**config.mk**
```make
export PLATFORM = asap7
export DESIGN_NAME = rx_byte_fifo
export DESIGN_NICKNAME = d
export VERILOG_FILES = /design/src/rtl/rx_byte_fifo_pkg.sv /design/src/rtl/rx_byte_fifo.sv
export SDC_FILE = /design/constraint.sdc
export NUM_CORES = 1
export LEC_CHECK = 0
export ABC_AREA = 1
export BUFFER_PORTS_ARGS = -buffer_cell BUFx4_ASAP7_75t_R
export CELL_PAD_IN_SITES_DETAIL_PLACEMENT = 0
export CELL_PAD_IN_SITES_GLOBAL_PLACEMENT = 1
export CORE_ASPECT_RATIO = 0.7
export CORE_MARGIN = 1
export CORE_UTILIZATION = 28
export CORNER = TC
export CTS_BUF_LIST = BUFx16f_ASAP7_75t_R
export CTS_CLUSTER_DIAMETER = 10
export DETAILED_ROUTE_END_ITERATION = 10
export GPL_ROUTABILITY_DRIVEN = 0
export GPL_TIMING_DRIVEN = 0
export PLACE_DENSITY = 0.58
export SLEW_MARGIN = 20
export SYNTH_ARGS = -nofsm -noshare
export SYNTH_HDL_FRONTEND = slang
export SYNTH_SLANG_ARGS = --single-unit
export TNS_END_PERCENT = 5
```
**constraint.sdc**
```tcl
# times in ps, capacitances in fF
create_clock -name clk_in -period 1020 [get_ports clk_in]
set_input_delay 51 -clock clk_in [delete_from_list [all_inputs] [get_ports clk_in]]
set_output_delay 51 -clock clk_in [all_outputs]
set_load 2 [all_outputs]
```
**src/rtl/rx_byte_fifo_pkg.sv**
```systemverilog
// Shared parameters and types for the receive byte FIFO that paces bytes
// from the UART/SPI receive path into control_module.
package rx_byte_fifo_pkg;

  localparam int RX_FIFO_DEPTH         = 16;
  localparam int RX_FIFO_MIN_GAP_TICKS = 2;
  localparam int RX_FIFO_GAP_W         = 8;

  typedef enum logic [0:0] {
    RX_IDLE = 1'b0,
    RX_GAP  = 1'b1
  } rx_fifo_state_t;

endpackage

```
**src/rtl/rx_byte_fifo.sv**
```systemverilog
// Byte FIFO between the receive path and control_module: stores bytes in order
// and emits them as one-cycle strobes separated by at least MIN_GAP_TICKS idle cycles.
module rx_byte_fifo
  import rx_byte_fifo_pkg::*;
#(
  parameter int DEPTH         = RX_FIFO_DEPTH,
  parameter int MIN_GAP_TICKS = RX_FIFO_MIN_GAP_TICKS
) (
  input  logic                     clk_in,
  input  logic                     reset_n,
  input  logic [7:0]               wr_data,
  input  logic                     wr_valid,
  input  logic                     consumer_busy,
  input  logic                     clear_overflow,
  output logic [7:0]               rd_data,
  output logic                     rd_pulse,
  output logic [$clog2(DEPTH):0]   fill_level,
  output logic                     empty,
  output logic                     full,
  output logic                     overflow
);

  localparam int AW = $clog2(DEPTH);
  localparam logic [AW-1:0]              PTR_LAST  = AW'(DEPTH - 1);
  localparam logic [AW-1:0]              PTR_ONE   = AW'(1);
  localparam logic [AW:0]                CNT_FULL  = (AW + 1)'(DEPTH);
  localparam logic [AW:0]                CNT_ONE   = (AW + 1)'(1);
  localparam logic [RX_FIFO_GAP_W-1:0]   GAP_INIT  = RX_FIFO_GAP_W'(MIN_GAP_TICKS);
  localparam logic [RX_FIFO_GAP_W-1:0]   GAP_ONE   = RX_FIFO_GAP_W'(1);

  logic [7:0]               mem_q [DEPTH];
  logic [AW-1:0]            wr_ptr_q, wr_ptr_d;
  logic [AW-1:0]            rd_ptr_q, rd_ptr_d;
  logic [AW:0]              count_q, count_d;
  logic                     ovf_q, ovf_d;
  rx_fifo_state_t           state_q, state_d;
  logic [RX_FIFO_GAP_W-1:0] gap_q, gap_d;
  logic [7:0]               rd_data_q, rd_data_d;
  logic                     rd_pulse_q, rd_pulse_d;
  logic                     pop_s, push_s, drop_s;

  function automatic logic [AW-1:0] ptr_inc(input logic [AW-1:0] ptr);
    return (ptr == PTR_LAST) ? '0 : ptr + PTR_ONE;
  endfunction

  assign empty      = (count_q == '0);
  assign full       = (count_q == CNT_FULL);
  assign fill_level = count_q;
  assign overflow   = ovf_q;
  assign rd_data    = rd_data_q;
  assign rd_pulse   = rd_pulse_q;

  // Read FSM state register.
  always_ff @(posedge clk_in or negedge reset_n) begin
    if (!reset_n) begin
      state_q <= RX_IDLE;
      gap_q   <= '0;
    end else begin
      state_q <= state_d;
      gap_q   <= gap_d;
    end
  end

  // Read FSM next state: the gap counter returns to IDLE as it reaches zero.
  always_comb begin
    state_d = state_q;
    gap_d   = gap_q;
    case (state_q)
      RX_IDLE: begin
        if (pop_s) begin
          state_d = RX_GAP;
          gap_d   = GAP_INIT;
        end else begin
          state_d = RX_IDLE;
        end
      end
      RX_GAP: begin
        if (gap_q <= GAP_ONE) begin
          state_d = RX_IDLE;
          gap_d   = '0;
        end else begin
          gap_d   = gap_q - GAP_ONE;
        end
      end
      default: begin
        state_d = RX_IDLE;
        gap_d   = '0;
      end
    endcase
  end

  // Read FSM outputs: pop decision and the registered strobe/data.
  always_comb begin
    pop_s      = 1'b0;
    rd_pulse_d = 1'b0;
    rd_data_d  = rd_data_q;
    case (state_q)
      RX_IDLE: begin
        if (!empty && !consumer_busy) begin
          pop_s      = 1'b1;
          rd_pulse_d = 1'b1;
          rd_data_d  = mem_q[rd_ptr_q];
        end else begin
          pop_s      = 1'b0;
        end
      end
      RX_GAP:  pop_s = 1'b0;
      default: pop_s = 1'b0;
    endcase
  end

  // Write acceptance, pointer/count update and sticky overflow (set beats clear).
  always_comb begin
    push_s   = wr_valid && (!full || pop_s);
    drop_s   = wr_valid && full && !pop_s;
    wr_ptr_d = push_s ? ptr_inc(wr_ptr_q) : wr_ptr_q;
    rd_ptr_d = pop_s  ? ptr_inc(rd_ptr_q) : rd_ptr_q;
    case ({push_s, pop_s})
      2'b10:   count_d = count_q + CNT_ONE;
      2'b01:   count_d = count_q - CNT_ONE;
      default: count_d = count_q;
    endcase
    if (drop_s) begin
      ovf_d = 1'b1;
    end else if (clear_overflow) begin
      ovf_d = 1'b0;
    end else begin
      ovf_d = ovf_q;
    end
  end

  // Pointer, fill count, overflow and output registers.
  always_ff @(posedge clk_in or negedge reset_n) begin
    if (!reset_n) begin
      wr_ptr_q   <= '0;
      rd_ptr_q   <= '0;
      count_q    <= '0;
      ovf_q      <= 1'b0;
      rd_data_q  <= 8'h00;
      rd_pulse_q <= 1'b0;
    end else begin
      wr_ptr_q   <= wr_ptr_d;
      rd_ptr_q   <= rd_ptr_d;
      count_q    <= count_d;
      ovf_q      <= ovf_d;
      rd_data_q  <= rd_data_d;
      rd_pulse_q <= rd_pulse_d;
    end
  end

  // Byte storage; contents are don't-care after reset since the pointers are cleared.
  always_ff @(posedge clk_in) begin
    if (push_s) begin
      mem_q[wr_ptr_q] <= wr_data;
    end
  end

endmodule

```
---- Yosys cells after proc, flatten, opt, wreduce, memory -nomap -nowiden ----
Memory sizes are Yosys's and may differ from the RTL's. A register that Yosys moved wholly into a read port is not among the register bits.
Cells that the tools add are included.
operators by class
  mux-type cells .......................... 16
  add/subtract/negate cells ............... 5
  order comparisons ....................... 1
  equal/unequal tests ..................... 6
  bitwise logic cells ..................... 1
  reductions and logical operators ........ 14
operators by type and width
  kind                                                             number
  two-way mux 8 bit                                                2
  one-hot mux 8 bit (2 select lines)                               1
  one-hot mux 5 bit (2 select lines)                               1
  adder 4 x 1 -> 4 bit (second input constant)                     2
  == test 4 bit (second input constant)                            2
  less-or-equal comparator 8 x 1 -> 1 bit (second input constant)  1
  two-way mux 1 bit                                                8
  two-way mux 4 bit                                                2
  subtractor 8 x 1 -> 8 bit (second input constant)                1
  adder 5 x 1 -> 5 bit (second input constant)                     1
  == test 5 bit (second input constant)                            1
  zero test 1 bit                                                  5
  zero test 5 bit                                                  1
  subtractor 5 x 1 -> 5 bit (second input constant)                1
  logical AND 1 bit                                                4
  one-hot mux 1 bit (2 select lines)                               2
  nonzero test 2 bit                                               2
  == test 2 x 1 -> 1 bit (second input constant)                   1
  == test 2 bit (second input constant)                            1
  != test 2 bit (second input constant)                            1
  AND reduction 2 bit                                              1
  logical OR 1 bit                                                 1
  NOT 1 bit                                                        1
word-level totals
  output and inout port bits .............. 17
  bits in writable memories ............... 128
  register bits after elaboration ......... 24
  memories ................................ 1
memory list
  name   words  bits a word  rd ports  clocked after memory_dff  wr ports  line                text
  mem_q  16     8            1         1                         1         rx_byte_fifo.sv:31  logic [7:0] mem_q [DEPTH];

---- Depth between registers and ports, before layout ----
Gate-level depths: netlist (run 1).
  depth after elaboration ................. 9
  gate-level depth with buffers ........... 12
  mapped depth without buffers ............ 12

---- Least setup slack after synthesis (run 1) ----
OpenSTA, ideal clock, no wires.
  path type ............................... flip-flop to flip-flop
  start point ............................. reg count_q[2] (netlist: fill_level[2])
  end point ............................... mem mem_q[15][6]
  data arrival time ....................... 320.4 ps
  cell stages (with the launch flop) ...... 10
  setup slack ............................. 681.7 ps
  required time ........................... 1002.0 ps
  library setup time ...................... 18.0 ps
  cells stage by stage .................... DFFASRHQNx1 -> NAND2x2 -> NOR2x2 -> AND2x4 -> AOI21x1 -> AND3x4 -> NAND2x2 -> BUFx12f -> NAND2x2 -> OA21x2
on the way
  elaborated cells on any way between the ends .. 11
  those cells by class .................... eq/ne (1); mux (4); reduce/logical (6)
RTL lines
  what                                     line                 text
  start, declared                          rx_byte_fifo.sv:34   logic [AW:0] count_q, count_d;
  start signal, assigned                   rx_byte_fifo.sv:144  count_q <= count_d;
  == test 5 bit                            rx_byte_fifo.sv:47   assign full = (count_q == CNT_FULL);
  via full                                 rx_byte_fifo.sv:19   output logic full,
  zero test 1 bit                          rx_byte_fifo.sv:114  push_s = wr_valid && (!full || pop_s);
  logical OR 1 bit                         rx_byte_fifo.sv:114
  logical AND 1 bit                        rx_byte_fifo.sv:114
  two-way mux 1 bit                        rx_byte_fifo.sv:153  if (push_s) begin
  two-way mux 1 bit (not written as such)  rx_byte_fifo.sv:154  mem_q[wr_ptr_q] <= wr_data;
  end, declared                            rx_byte_fifo.sv:31
The timed path passes the listed nets, and every way through them passes these cells.

---- Worst setup path after layout (run 1) ----
  start point ............................. reg count_q[2] (netlist: fill_level[2])
  end point ............................... mem mem_q[2][5]
on the way
  cells in the longest elaborated chain, start to end .. 9
  elaborated cells on any way between the ends .. 11
  those cells by class .................... eq/ne (1); mux (4); reduce/logical (6)
ends and longest elaborated chain
  what                                         line                 text
  zero test 5 bit                              rx_byte_fifo.sv:46   assign empty = (count_q == '0);
  zero test 1 bit                              rx_byte_fifo.sv:99   if (!empty && !consumer_busy) begin
  logical AND 1 bit                            rx_byte_fifo.sv:99
  two-way mux 1 bit                            rx_byte_fifo.sv:99
  one-hot mux 1 bit (2 select lines)           rx_byte_fifo.sv:97   case (state_q)
  logical OR 1 bit (*)                         rx_byte_fifo.sv:114
  logical AND 1 bit (*)                        rx_byte_fifo.sv:114
  two-way mux 1 bit (*)                        rx_byte_fifo.sv:153
  two-way mux 1 bit (not written as such) (*)  rx_byte_fifo.sv:154
Mark *: on every way between the ends. The rest lies on a longest branch, timed or not.

==> flow_summary.yaml, run 1 <==
run_status:
  result_of_the_run: "finished clean"
power_and_ir_drop:
  switching_power_mw: 0.384
  irDropWorstVdd_v: 0.00251
  power.clock.fraction_pct: 18.8
  power_report.internal_total_mw: 0.719
  switching_share_pct: 34.8
  pwr-share-comb_pct: 45.4
  power_frac_seq_pct: 35.8
  power_density_mw_per_mm2: 8740
  leakagePower_nw: 105
  totalPowerFinal_mw: 1.10
detailed_routing:
  routed-via-count: 7569
  avgRoutedWirePerCell_um: 2.76
  wirelength_um: 2850
  drc: 0
  first_pass_iters: 3
  dr.first_iter.drc_count: 153
  antenna_left: 0
  route.detailed.vias_per_inst: 7.34
run:
  max-cap-violations: 0
timing:
  tightestPinTransition_ps: 109
  drv_slew: 0
  achievable-frequency_ghz: 2.65
  fin_crit_ps: 377
  layout_worst_path_cycle_share_pct: 37.0
  timing.final.hold_violations: 0
  final-setup-viol-count: 0
  fin_tns_setup_ps: 0
  max-slew-margin-rel_pct: 65.8
  fin_skew_ps: 8.39
  rsz0062_at_grt: "false"
synthesis:
  synth_area_per_cell_sq_um: 0.137
  syn_area_sq_um: 112
  yosys_warnings: 1
  count_of_different_cell_masters_after_synthesis: 34
  ys_seq_area_share_pct: 44.3
  synthesis.instances: 817
  synth_seq_cells: 160
place:
  port_buffers: 29
  dp_hpwl_um: 2100
finish:
  nets: 910
  antennaDiodeCount: 0
  areaGrowthSynthToFinish_pct: 13.0
  drive_gt1_share_pct: 35.2
setup_path:
  crit_path_max_incr_delay_ps: 85
  critical-path-slowest-cell: "DFFASRHQNx1"
  worst_r2r_endpoint: "mem_q[2][5]"
  kind_of_critical_path: "reg2reg"
  worst-endpoint-arrival_ps: 425
  r2r_start: "fill_level[2]"
  timing.critical_path.buf_inv: 1
  setup.worst_path.start_class: "register"
  critPathRequiredTime_ps: 1067
  cp_top_family: "simple AND/OR/NAND/NOR gates"
  worstSetupStartpoint: "fill_level[2]"
  timing.reg2reg.setup_slack_ps: 643
  critical_path_cell_count: 9
  cpMostUsedCell: "NAND2x2"
  critical_path.cell_chain: "NAND2x2 -> NOR2x2 -> AND2x4 -> AOI21x1 -> AND3x4 -> NAND2x2 -> BUFx6f -> NAND2x1 -> OA21x2"
  cp_max_fo: 10
  critPathCapture: "mem_q[2][5]"
  worst_r2r_path_depth: 9
  setup.worst_path.end_class: "register"
global_routing:
  grt_first_pass_wirelength_um: 4090
  grt_start_max_net_pins: 33
  gr-usage-all-layers_pct: 7.23
  number_of_global_route_vias_before_repair: 6433
  gr-total-overflow: 0
clock_tree:
  clock-sinks: 160
  postCtsSetupRepairBufs: 0
  cts-resized-gates: 0
  h-tree-depth: 4
  cts_buffer_depth: 2
  cts_tree: "built"
  numCtsBuffers: 17
  clk_pin_slew_worst_paths_ps: 14
  insertion_delay_ps: 64
  holdBufCountCts: 0
  ctsRootBufferMaster: "BUFx16f"
floorplan:
  dieWidth_um: 25.9
  placementRows: 61
  core-area_sq_um: 392
  initial_standard_cell_utilization_of_the_core_pct: 28.5
  die_area_sq_um: 484
  floorplan.die.height_um: 18.7
  io-pin-count: 30
hold_path:
  min_path_type: "in2async"
==> placed cells by master, fill, tap and decap left out, types with 2 or more instances in the layout <==
cell type and n:
OA21x2 153, INVx3 4, DFFASRHQNx1 32, AO221x1 3
OAI21x1 4, BUFx2 29, NOR2x2 2, NOR2x1 44
BUFx6f 15, NAND3x1 2, INVx2 5, INVx4 3
BUFx16f 18, OA211x2 15, NAND2x1 126, AND2x2 8
AND3x4 4, XOR2x2 11, AO21x1 101, AOI221x1 3
AO32x1 5, NAND2x2 19, BUFx4 29, TIEHIx1 32
DFFHQNx1 128, OR3x1 11, INVx1 71, AND3x1 7
AOI21x1 16
==> stage by stage <==
step / hold WS [ps] / instance area [sq um] / util, % / cells / setup WS, ps
6_report: 3.86 / 126 / 32.2 / 1031 / 643
5_1_grt: 3.98 / 126 / 32.2 / 1031 / 624
4_1_cts: 2.26 / 126 / 32.2 / 1031 / 642
3_5_place_dp: 54.8 / 120 / 30.5 / 999 / 641
3_3_place_gp: 56.4 / 120 / 30.5 / 999 / 641
2_1_floorplan: 29.8 / 113 / - / 848 / 682
==> routing by layer <==
layer  track usage [%]  vias up  wire length (um)
M7                   0        -                 0
M5                1.04        2                28
M1                   -     2840                 -
M4                2.55       42               238
M2                21.1     4326              1500
M3                11.0      359              1080
M6                   0        0                 0
==> worst min path at each step <==
stage | startpoint | endpoint | slack, ps
final | reset_n | rd_ptr_q[1] | 4
after detailed placement | gap_q[7] | gap_q[7] | 55
after CTS | reset_n | rd_data[6] | 2
after global placement | gap_q[7] | gap_q[7] | 56
after floorplan | reset_n | fill_level[0] | 30
after global routing | reset_n | rd_data[7] | 4
==> flip-flops by register name, summed over array words and instances, names as in the netlist <==
name / flops
gap_q: 8
wr_ptr_q: 4
rd_ptr_q: 4
fill_level: 5
overflow: 1
rd_pulse: 1
rd_data: 8
mem_q: 128
state_q: 1
==> cell usage after synthesis <==
cell type | instances | share of area, %
TIEHIx1 | 1 | 0.039
DFFASRHQNx1 | 32 | 11
AO22x1 | 1 | 0.12
AO21x1 | 101 | 7.9
INVx2 | 3 | 0.16
XNOR2x2 | 1 | 0.14
BUFx12f | 1 | 0.24
AND3x1 | 7 | 0.55
INVx1 | 66 | 2.6
NAND3x1 | 2 | 0.29
AND3x4 | 4 | 0.73
BUFx6f | 15 | 2.0
INVx8 | 1 | 0.13
NOR2x2 | 2 | 0.26
AND2x4 | 1 | 0.13
AO32x1 | 5 | 0.52
XOR2x2 | 11 | 1.6
OR3x1 | 11 | 0.86
OA221x2 | 1 | 0.21
OAI21x1 | 4 | 0.42
AOI221x1 | 3 | 0.55
OA211x2 | 15 | 1.6
NOR2x1 | 44 | 3.4
DFFHQNx1 | 128 | 33
AOI21x1 | 16 | 1.7
AND4x1 | 1 | 0.091
OAI22x1 | 1 | 0.13
NAND2x2 | 19 | 2.5
NAND2x1 | 126 | 9.9
OA21x2 | 153 | 14
BUFx2 | 29 | 1.9
AND2x2 | 8 | 0.63
FAx1 | 1 | 0.18
AO221x1 | 3 | 0.39
==> cells by family (layout without fill, tap and decap cells) <==
group / after synthesis / after routing / synth area share [%]
adder cells (fa/ha/maj): 1 / 1 / 0.183
XOR/XNOR: 12 / 12 / 1.72
other: 1 / 32 / 0.0392
flip-flops: 160 / 160 / 44.3
buffers and inverters: 115 / 176 / 6.96
AND/OR/NAND/NOR: 225 / 225 / 19.3
AO/OA/AOI/OAI: 303 / 303 / 27.5
==> power by group through the flow <==
stage | registers [mW] | clock network (mW) | logic [mW]
after floorplan | 0.393 | 0 | 0.419
after global placement | 0.401 | 0 | 0.500
after detailed placement | 0.400 | 0 | 0.500
after CTS | 0.396 | 0.209 | 0.502
after global routing | 0.400 | 0.215 | 0.525
final | 0.395 | 0.207 | 0.501
==> final cells by class <==
class | instances | area, sq um
clock inverter | 14 | 0.889
inverter | 70 | 3.21
timing repair buffer | 29 | 2.96
sequential | 160 | 49.5
clock buffer | 18 | 5.77
buffer | 45 | 4.56
fill | 1816 | 266
multi-input combinational | 541 | 54.4
tap | 122 | 3.56
tie | 32 | 1.40
(Power assumes the default switching activity.)
==> run 2, diff against run 1 <==
--- a/config.mk
+++ b/config.mk
@@ -18,7 +18,7 @@
 export DETAILED_ROUTE_END_ITERATION = 10
 export GPL_ROUTABILITY_DRIVEN = 0
 export GPL_TIMING_DRIVEN = 0
-export PLACE_DENSITY = 0.58
+export PLACE_DENSITY = 0.59
 export SLEW_MARGIN = 20
 export SYNTH_ARGS = -nofsm -noshare
 export SYNTH_HDL_FRONTEND = slang
==> constraint.sdc (replaced) <==
# times in ps, capacitances in fF
create_clock -name clk_in -period 320 [get_ports clk_in]
set_input_delay 16 -clock clk_in [delete_from_list [all_inputs] [get_ports clk_in]]
set_output_delay 16 -clock clk_in [all_outputs]
set_load 2 [all_outputs]
==> run 2 against run 1 <==
The run now ends with negative setup slack unresolved. Cell area grew 6.6%. Routed wire length grew 5.3%. Critical path depth is the same. Maximum frequency grew 15%. Sequential share of layout area shrank 2.4 points. Combinational power grew to 3.4 times the previous value. Die area is the same. Total power grew to 3.3 times the previous value. Clock power grew to 3.2 times the previous value. Final cell count grew 8.1%. Clock skew grew 0.39 ps. Global-route usage grew 0.18 points. Largest cell class unchanged. Largest power group unchanged.
==> flow_summary.yaml, run 2 (synthesized netlist as in run 1, its figures left out) <==
timing:
  achievable-frequency_ghz: 3.04
  timing.final.hold_violations: 0
  rsz0062_at_grt: "true"
  drv_slew: 0
  layout_worst_path_cycle_share_pct: 103
  max-slew-margin-rel_pct: 52.1
  fin_skew_ps: 8.78
  fin_worst_setup_slack_ps: -8.69
  final.hold.worst_slack_ps: 6.59
  fin_crit_ps: 329
  final-setup-viol-count: 76
  tightestPinTransition_ps: 153
floorplan:
  dieWidth_um: 25.9
  die_area_sq_um: 484
  placementRows: 61
  io-pin-count: 30
  core-area_sq_um: 392
  initial_standard_cell_utilization_of_the_core_pct: 28.5
  floorplan.die.height_um: 18.7
hold_path:
  timing.hold.worst_path_depth: 3
  worst_hold_endpoint: "overflow"
  hold_path_startpoint: "wr_valid"
  min_path_type: "in2reg"
power_and_ir_drop:
  power_density_mw_per_mm2: 26900
  irDropWorstVdd_v: 0.00693
  leakagePower_nw: 122
detailed_routing:
  route.m4.wl_um: 281
  antenna_left: 0
  drc: 0
  first_pass_iters: 6
  wl_m2_um: 1520
  routed-via-count: 8094
  wirelength_um: 3000
  route.detailed.vias_per_inst: 7.26
  avgRoutedWirePerCell_um: 2.69
  m3WireLength_um: 1150
  dr.first_iter.drc_count: 116
run:
  max-cap-violations: 0
setup_path:
  setup.worst_path.start_class: "register"
  critPathRequiredTime_ps: 367
  worst_r2r_endpoint: "mem_q[15][6]"
  critical-path-slowest-cell: "DFFASRHQNx1"
  cp_max_fo: 10
  timing.reg2reg.setup_slack_ps: -9
  critical_path.cell_chain: "NAND2x2 -> NOR2x2 -> AND2x4 -> AOI21x1 -> AND3x4 -> NAND2x2 -> BUFx12f -> NAND2x2 -> OA21x2"
  cpMostUsedCell: "NAND2x2"
  worst_r2r_path_depth: 9
  kind_of_critical_path: "reg2reg"
  crit_path_max_incr_delay_ps: 74
  setup.worst_path.end_class: "register"
  worst-endpoint-arrival_ps: 376
  r2r_start: "fill_level[1]"
run_status:
  failed_checks: "negative setup slack"
  result_of_the_run: "finished with violations"
global_routing:
  gr-total-overflow: 0
  number_of_global_route_vias_before_repair: 6784
  gr-usage-all-layers_pct: 7.41
  grt_first_pass_wirelength_um: 4220
  grt_start_max_net_pins: 33
finish:
  layout.cells.most_common_list: "OA21x2, DFFHQNx1, NAND2x1"
  nets: 994
  num-fill-cells: 1856
  leading_cell_type_in_the_layout_fill_and_taps_excluded: "OA21x2"
  areaGrowthSynthToFinish_pct: 20.5
  largest_reg_flops: 128
  finalInstanceArea_sq_um: 135
  antennaDiodeCount: 0
  drive_gt1_share_pct: 41.6
  regMostFlops: "mem_q"
place:
  port_buffers: 29
  placed_cell_area_sq_um: 120
  dp_hpwl_um: 2060
clock_tree:
  insertion_delay_ps: 64
  clock-sinks: 160
  numCtsBuffers: 17
  ctsRootBufferMaster: "BUFx16f"
  cts_buffer_depth: 2
  cts_tree: "built"
  h-tree-depth: 4
  clk_pin_slew_worst_paths_ps: 13
## run 2: changes by cell type in the layout (fill, tap and decap cells not counted), sizes merged
| cell | change |
|---|---|
| BUF | +83 |
| INV | +1 |
## run 2: where the power goes
part,switching (mW),internal (mW)
Combinational,0.804,0.898
Clock,0.273,0.381
Sequential,0.186,1.07
Total,1.26,2.35
## run 2: per-layer routing
metal	global-route usage, %	vias up	share of wire (%)
M1	-	3008	-
M2	21.1	4640	51
M3	11.5	407	38
M4	2.53	39	9.4
M5	1.54	0	1.5
M6	0	0	0
M7	0	-	0
## run 2: critical path, delay by kind of cell, from the launching register on
kind	cells	cell delay [ps]
AND/OR/NAND/NOR	6	143
flip-flops	1	74
AO/OA/AOI/OAI	2	55
buffers and inverters	1	31
## run 2: cell type report
cell class	count	area, sq um	area share [%]
well taps	122	3.56	2.64
plain buffers	45	4.83	3.59
repair buffers	113	10.7	7.93
inverters	70	3.27	2.43
multi-input cells	541	54.7	40.7
clock buffers	17	5.45	4.05
clock inverters	15	1.14	0.845
flip-flops and latches	160	49.5	36.8
tie cells	32	1.40	1.04
## run 2: how the worst max path moves through the flow
stage | endpoint | cells after the start | slack (ps) | from
2_1_floorplan | mem_q[15][6] | 9 | -14 | fill_level[2]
3_3_place_gp | mem_q[7][7] | 9 | -53 | fill_level[2]
3_5_place_dp | mem_q[7][7] | 9 | -52 | fill_level[2]
4_1_cts | mem_q[9][7] | 9 | -12 | fill_level[1]
5_1_grt | mem_q[7][3] | 9 | -17 | fill_level[1]
6_report | mem_q[15][6] | 9 | -9 | fill_level[1]
## run 2: through the flow
step                      util [%]  setup slack (ps)  TNS [ps]  power, mW  std cells
after floorplan                  -             -14.1      -387       2.59        848
after global placement        30.5             -53.0     -4066       2.87        999
after detailed placement      30.5             -52.4     -4058       2.87        999
after CTS                     33.2             -12.1      -182       3.57       1073
after global routing          34.3             -17.1     -1209       3.73       1115
final                         34.3             -8.69      -351       3.61       1115
## run 2: what timing repair did
action,4_1_cts,5_1_grt
setup endpoints to repair,145,139
setup buffers,25,36
hold buffers,13,0
hold endpoints to repair,63,0
resized for setup,8,21
cloned,4,6
pin swaps,13,12
==> run 3, diff against run 2 <==
--- a/config.mk
+++ b/config.mk
@@ -5,7 +5,6 @@
 export SDC_FILE = /design/constraint.sdc
 export NUM_CORES = 1
 export LEC_CHECK = 0
-export ABC_AREA = 1
 export BUFFER_PORTS_ARGS = -buffer_cell BUFx4_ASAP7_75t_R
 export CELL_PAD_IN_SITES_DETAIL_PLACEMENT = 0
 export CELL_PAD_IN_SITES_GLOBAL_PLACEMENT = 1
==> run 3 against run 2 <==
The flow still finishes with violations (negative setup slack). Via count is 4.9% lower. Hold slack improved by 0.64 ps. Clock power is 9.8% higher. Clock skew shrank 1.8 ps. First-iteration DRC count shrank 22%.
==> flow_summary.yaml, run 3 <==
run_status:
  result_of_the_run: "finished with violations"
  failed_checks: "negative setup slack"
setup_path:
  worst-endpoint-arrival_ps: 380
  worstSetupStartpoint: "fill_level[3]"
  setup.worst_path.end_class: "register"
  critPathRequiredTime_ps: 365
  kind_of_critical_path: "reg2reg"
  r2r_start: "fill_level[3]"
  worst_r2r_path_depth: 9
  critPathCapture: "fill_level[4]"
  setup.worst_path.start_class: "register"
  worst_r2r_endpoint: "fill_level[4]"
  cp_max_fo: 3
  timing.reg2reg.setup_slack_ps: -15
global_routing:
  number_of_global_route_vias_before_repair: 6940
  gr-total-overflow: 0
  grt_start_max_net_pins: 33
  grt_use_m2_pct: 19.5
  grt_first_pass_wirelength_um: 4070
  grt.m3_usage_pct: 11.8
  gr-usage-all-layers_pct: 7.07
  gr-usage-m4_pct: 2.13
  grt_max_usage_layer: "M2"
synthesis:
  synth_area_per_cell_sq_um: 0.137
  synthArstFlopShare_pct: 20.0
  synth-xor-area-share_pct: 1.45
  synth_seq_cells: 160
  synth_top_cells_by_area: "DFFHQNx1, OA21x2, NAND2x1, DFFASRHQNx1, AO21x1"
  synth_simple_gate_area_share_pct: 21.2
  synth_top_area_share_pct: 33.3
  syn_area_sq_um: 112
  synth_fa_ha_area_share_pct: 0.182
  count_of_different_cell_masters_after_synthesis: 36
  synthesis.instances: 820
  synthFlopType: "DFFHQNx1"
  synth_compound_area_share_pct: 24.9
  synth_comb_area_leader: "compound AO/OA/AOI/OAI gates"
  yosys_warnings: 1
  synth_top_cells_by_count: "NAND2x1, OA21x2, DFFHQNx1"
  ys_seq_area_share_pct: 44.2
  yosys.cell_count.top_type: "NAND2x1"
  netlist.top_cell.by_area: "DFFHQNx1"
clock_tree:
  clk_pin_slew_worst_paths_ps: 12
  cts_tree: "built"
  cts_buffer_depth: 2
  clock-sinks: 160
  h-tree-depth: 4
  numCtsBuffers: 17
  ctsRootBufferMaster: "BUFx16f"
  insertion_delay_ps: 62
finish:
  layout.cells.most_common_list: "NAND2x1, OA21x2, DFFHQNx1"
  fin_util_pct: 33.8
  drive_gt1_share_pct: 41.0
  largest_reg_flops: 128
  antennaDiodeCount: 0
  leading_cell_type_in_the_layout_fill_and_taps_excluded: "NAND2x1"
  areaGrowthSynthToFinish_pct: 18.8
  nets: 942
  regMostFlops: "mem_q"
  post_route_insts_no_fill: 1063
detailed_routing:
  drc: 0
  avgRoutedWirePerCell_um: 2.60
  first_pass_iters: 4
  route.detailed.vias_per_inst: 7.24
  wirelength_um: 2770
  antenna_left: 0
  dr.first_iter.drc_count: 90
  routed-via-count: 7695
place:
  dp_hpwl_um: 1980
  dpl_worst_slack_ps: -93.5
  placed_instances: 1002
  port_buffers: 29
timing:
  fin_crit_ps: 335
  max-slew-margin-rel_pct: 50.0
  fin_skew_ps: 6.98
  drv_slew: 0
  final-setup-viol-count: 29
  layout_worst_path_cycle_share_pct: 105
  fin_worst_setup_slack_ps: -15.0
  tightestPinTransition_ps: 160
  achievable-frequency_ghz: 2.99
  rsz0062_at_grt: "true"
  fin_tns_setup_ps: -267
  timing.final.hold_violations: 0
  final.hold.worst_slack_ps: 7.22
floorplan:
  floorplan.die.height_um: 18.7
  core-area_sq_um: 393
  dieWidth_um: 25.9
  placementRows: 61
  io-pin-count: 30
  die_area_sq_um: 485
  initial_standard_cell_utilization_of_the_core_pct: 28.5
power_and_ir_drop:
  leakagePower_nw: 129
  power_density_mw_per_mm2: 22000
  irDropWorstVdd_v: 0.00626
hold_path:
  min_path_type: "in2reg"
  hold_path_startpoint: "wr_valid"
run:
  max-cap-violations: 0
[run 3: cell types whose count changed after synthesis, moves of 19 or more]
cell     previous run  this run
AND2x2              8        56
NOR2x1             44         4
AO21x1            101        67
NAND2x1           126       151
BUFx3               0        22
OA21x2            153       133
INVx1              66        47
NAND2x2            19         0
[run 3: cell families (layout without fill, tap and decap cells)]
logic type,count (synthesis),after routing
other,1,32
DFF,160,160
AOI/OAI and AO/OA,263,263
xor gates and xnor gates,10,10
and+or+nand+nor,266,266
adders and majority gates,1,1
buffers and inverters,119,209
[run 3: repair_timing]
action / in CTS / in global routing
endpoints found under the hold margin: 81 / 0
hold buffers: 13 / 0
endpoints found under the setup margin: 83 / 58
resized for setup: 39 / 18
gates cloned: 0 / 0
pin swaps: 13 / 8
setup buffers: 16 / 2
[run 3: stage by stage]
step | power [mW] | area [sq um]
after detailed placement | 2.16 | 120
after CTS | 2.93 | 132
after global routing | 3.02 | 133
after floorplan | 2.04 | 114
final | 2.93 | 133
after global placement | 2.16 | 120
[run 3: worst min path at each step]
| stage | to | depth (start not counted) |
|---|---|---|
| after global routing | wr_ptr_q[0] | 3 |
| after detailed placement | overflow | 2 |
| final | wr_ptr_q[0] | 3 |
| after global placement | overflow | 2 |
| after floorplan | fill_level[0] | 0 |
| after CTS | wr_ptr_q[0] | 3 |
[run 3: area by class of cell]
cell class / instances / area, sq um
repair buffers: 60 / 5.77
plain buffers: 68 / 9.42
fillers: 1910 / 260
tie cells: 32 / 1.40
multi-input cells: 540 / 53.9
clock inverters: 11 / 0.656
inverters: 49 / 2.20
flip-flops and latches: 160 / 49.5
well taps: 122 / 3.56
clock buffers: 21 / 6.74
[run 3: worst max-delay path: stages, from the launching register on]
cell	delay, ps
DFFASRHQNx1	62
AND5x2	46
OR3x2	25
INVx4	11
AND2x4	20
FAx1	31
INVx1	18
OR5x1	47
AO21x1	26
XNOR2x2	30
[run 3: power by group]
group	switching, mW	internal (mW)
Sequential	0.181	1.05
Combinational	0.363	0.617
Clock	0.263	0.455
[run 3: metal layers]
| layer | vias up | routed length [um] |
|---|---|---|
| M4 | 38 | 178 |
| M6 | 0 | 0 |
| M3 | 300 | 1140 |
| M5 | 0 | 36 |
| M7 | - | 0 |
| M1 | 2945 | - |
| M2 | 4412 | 1410 |
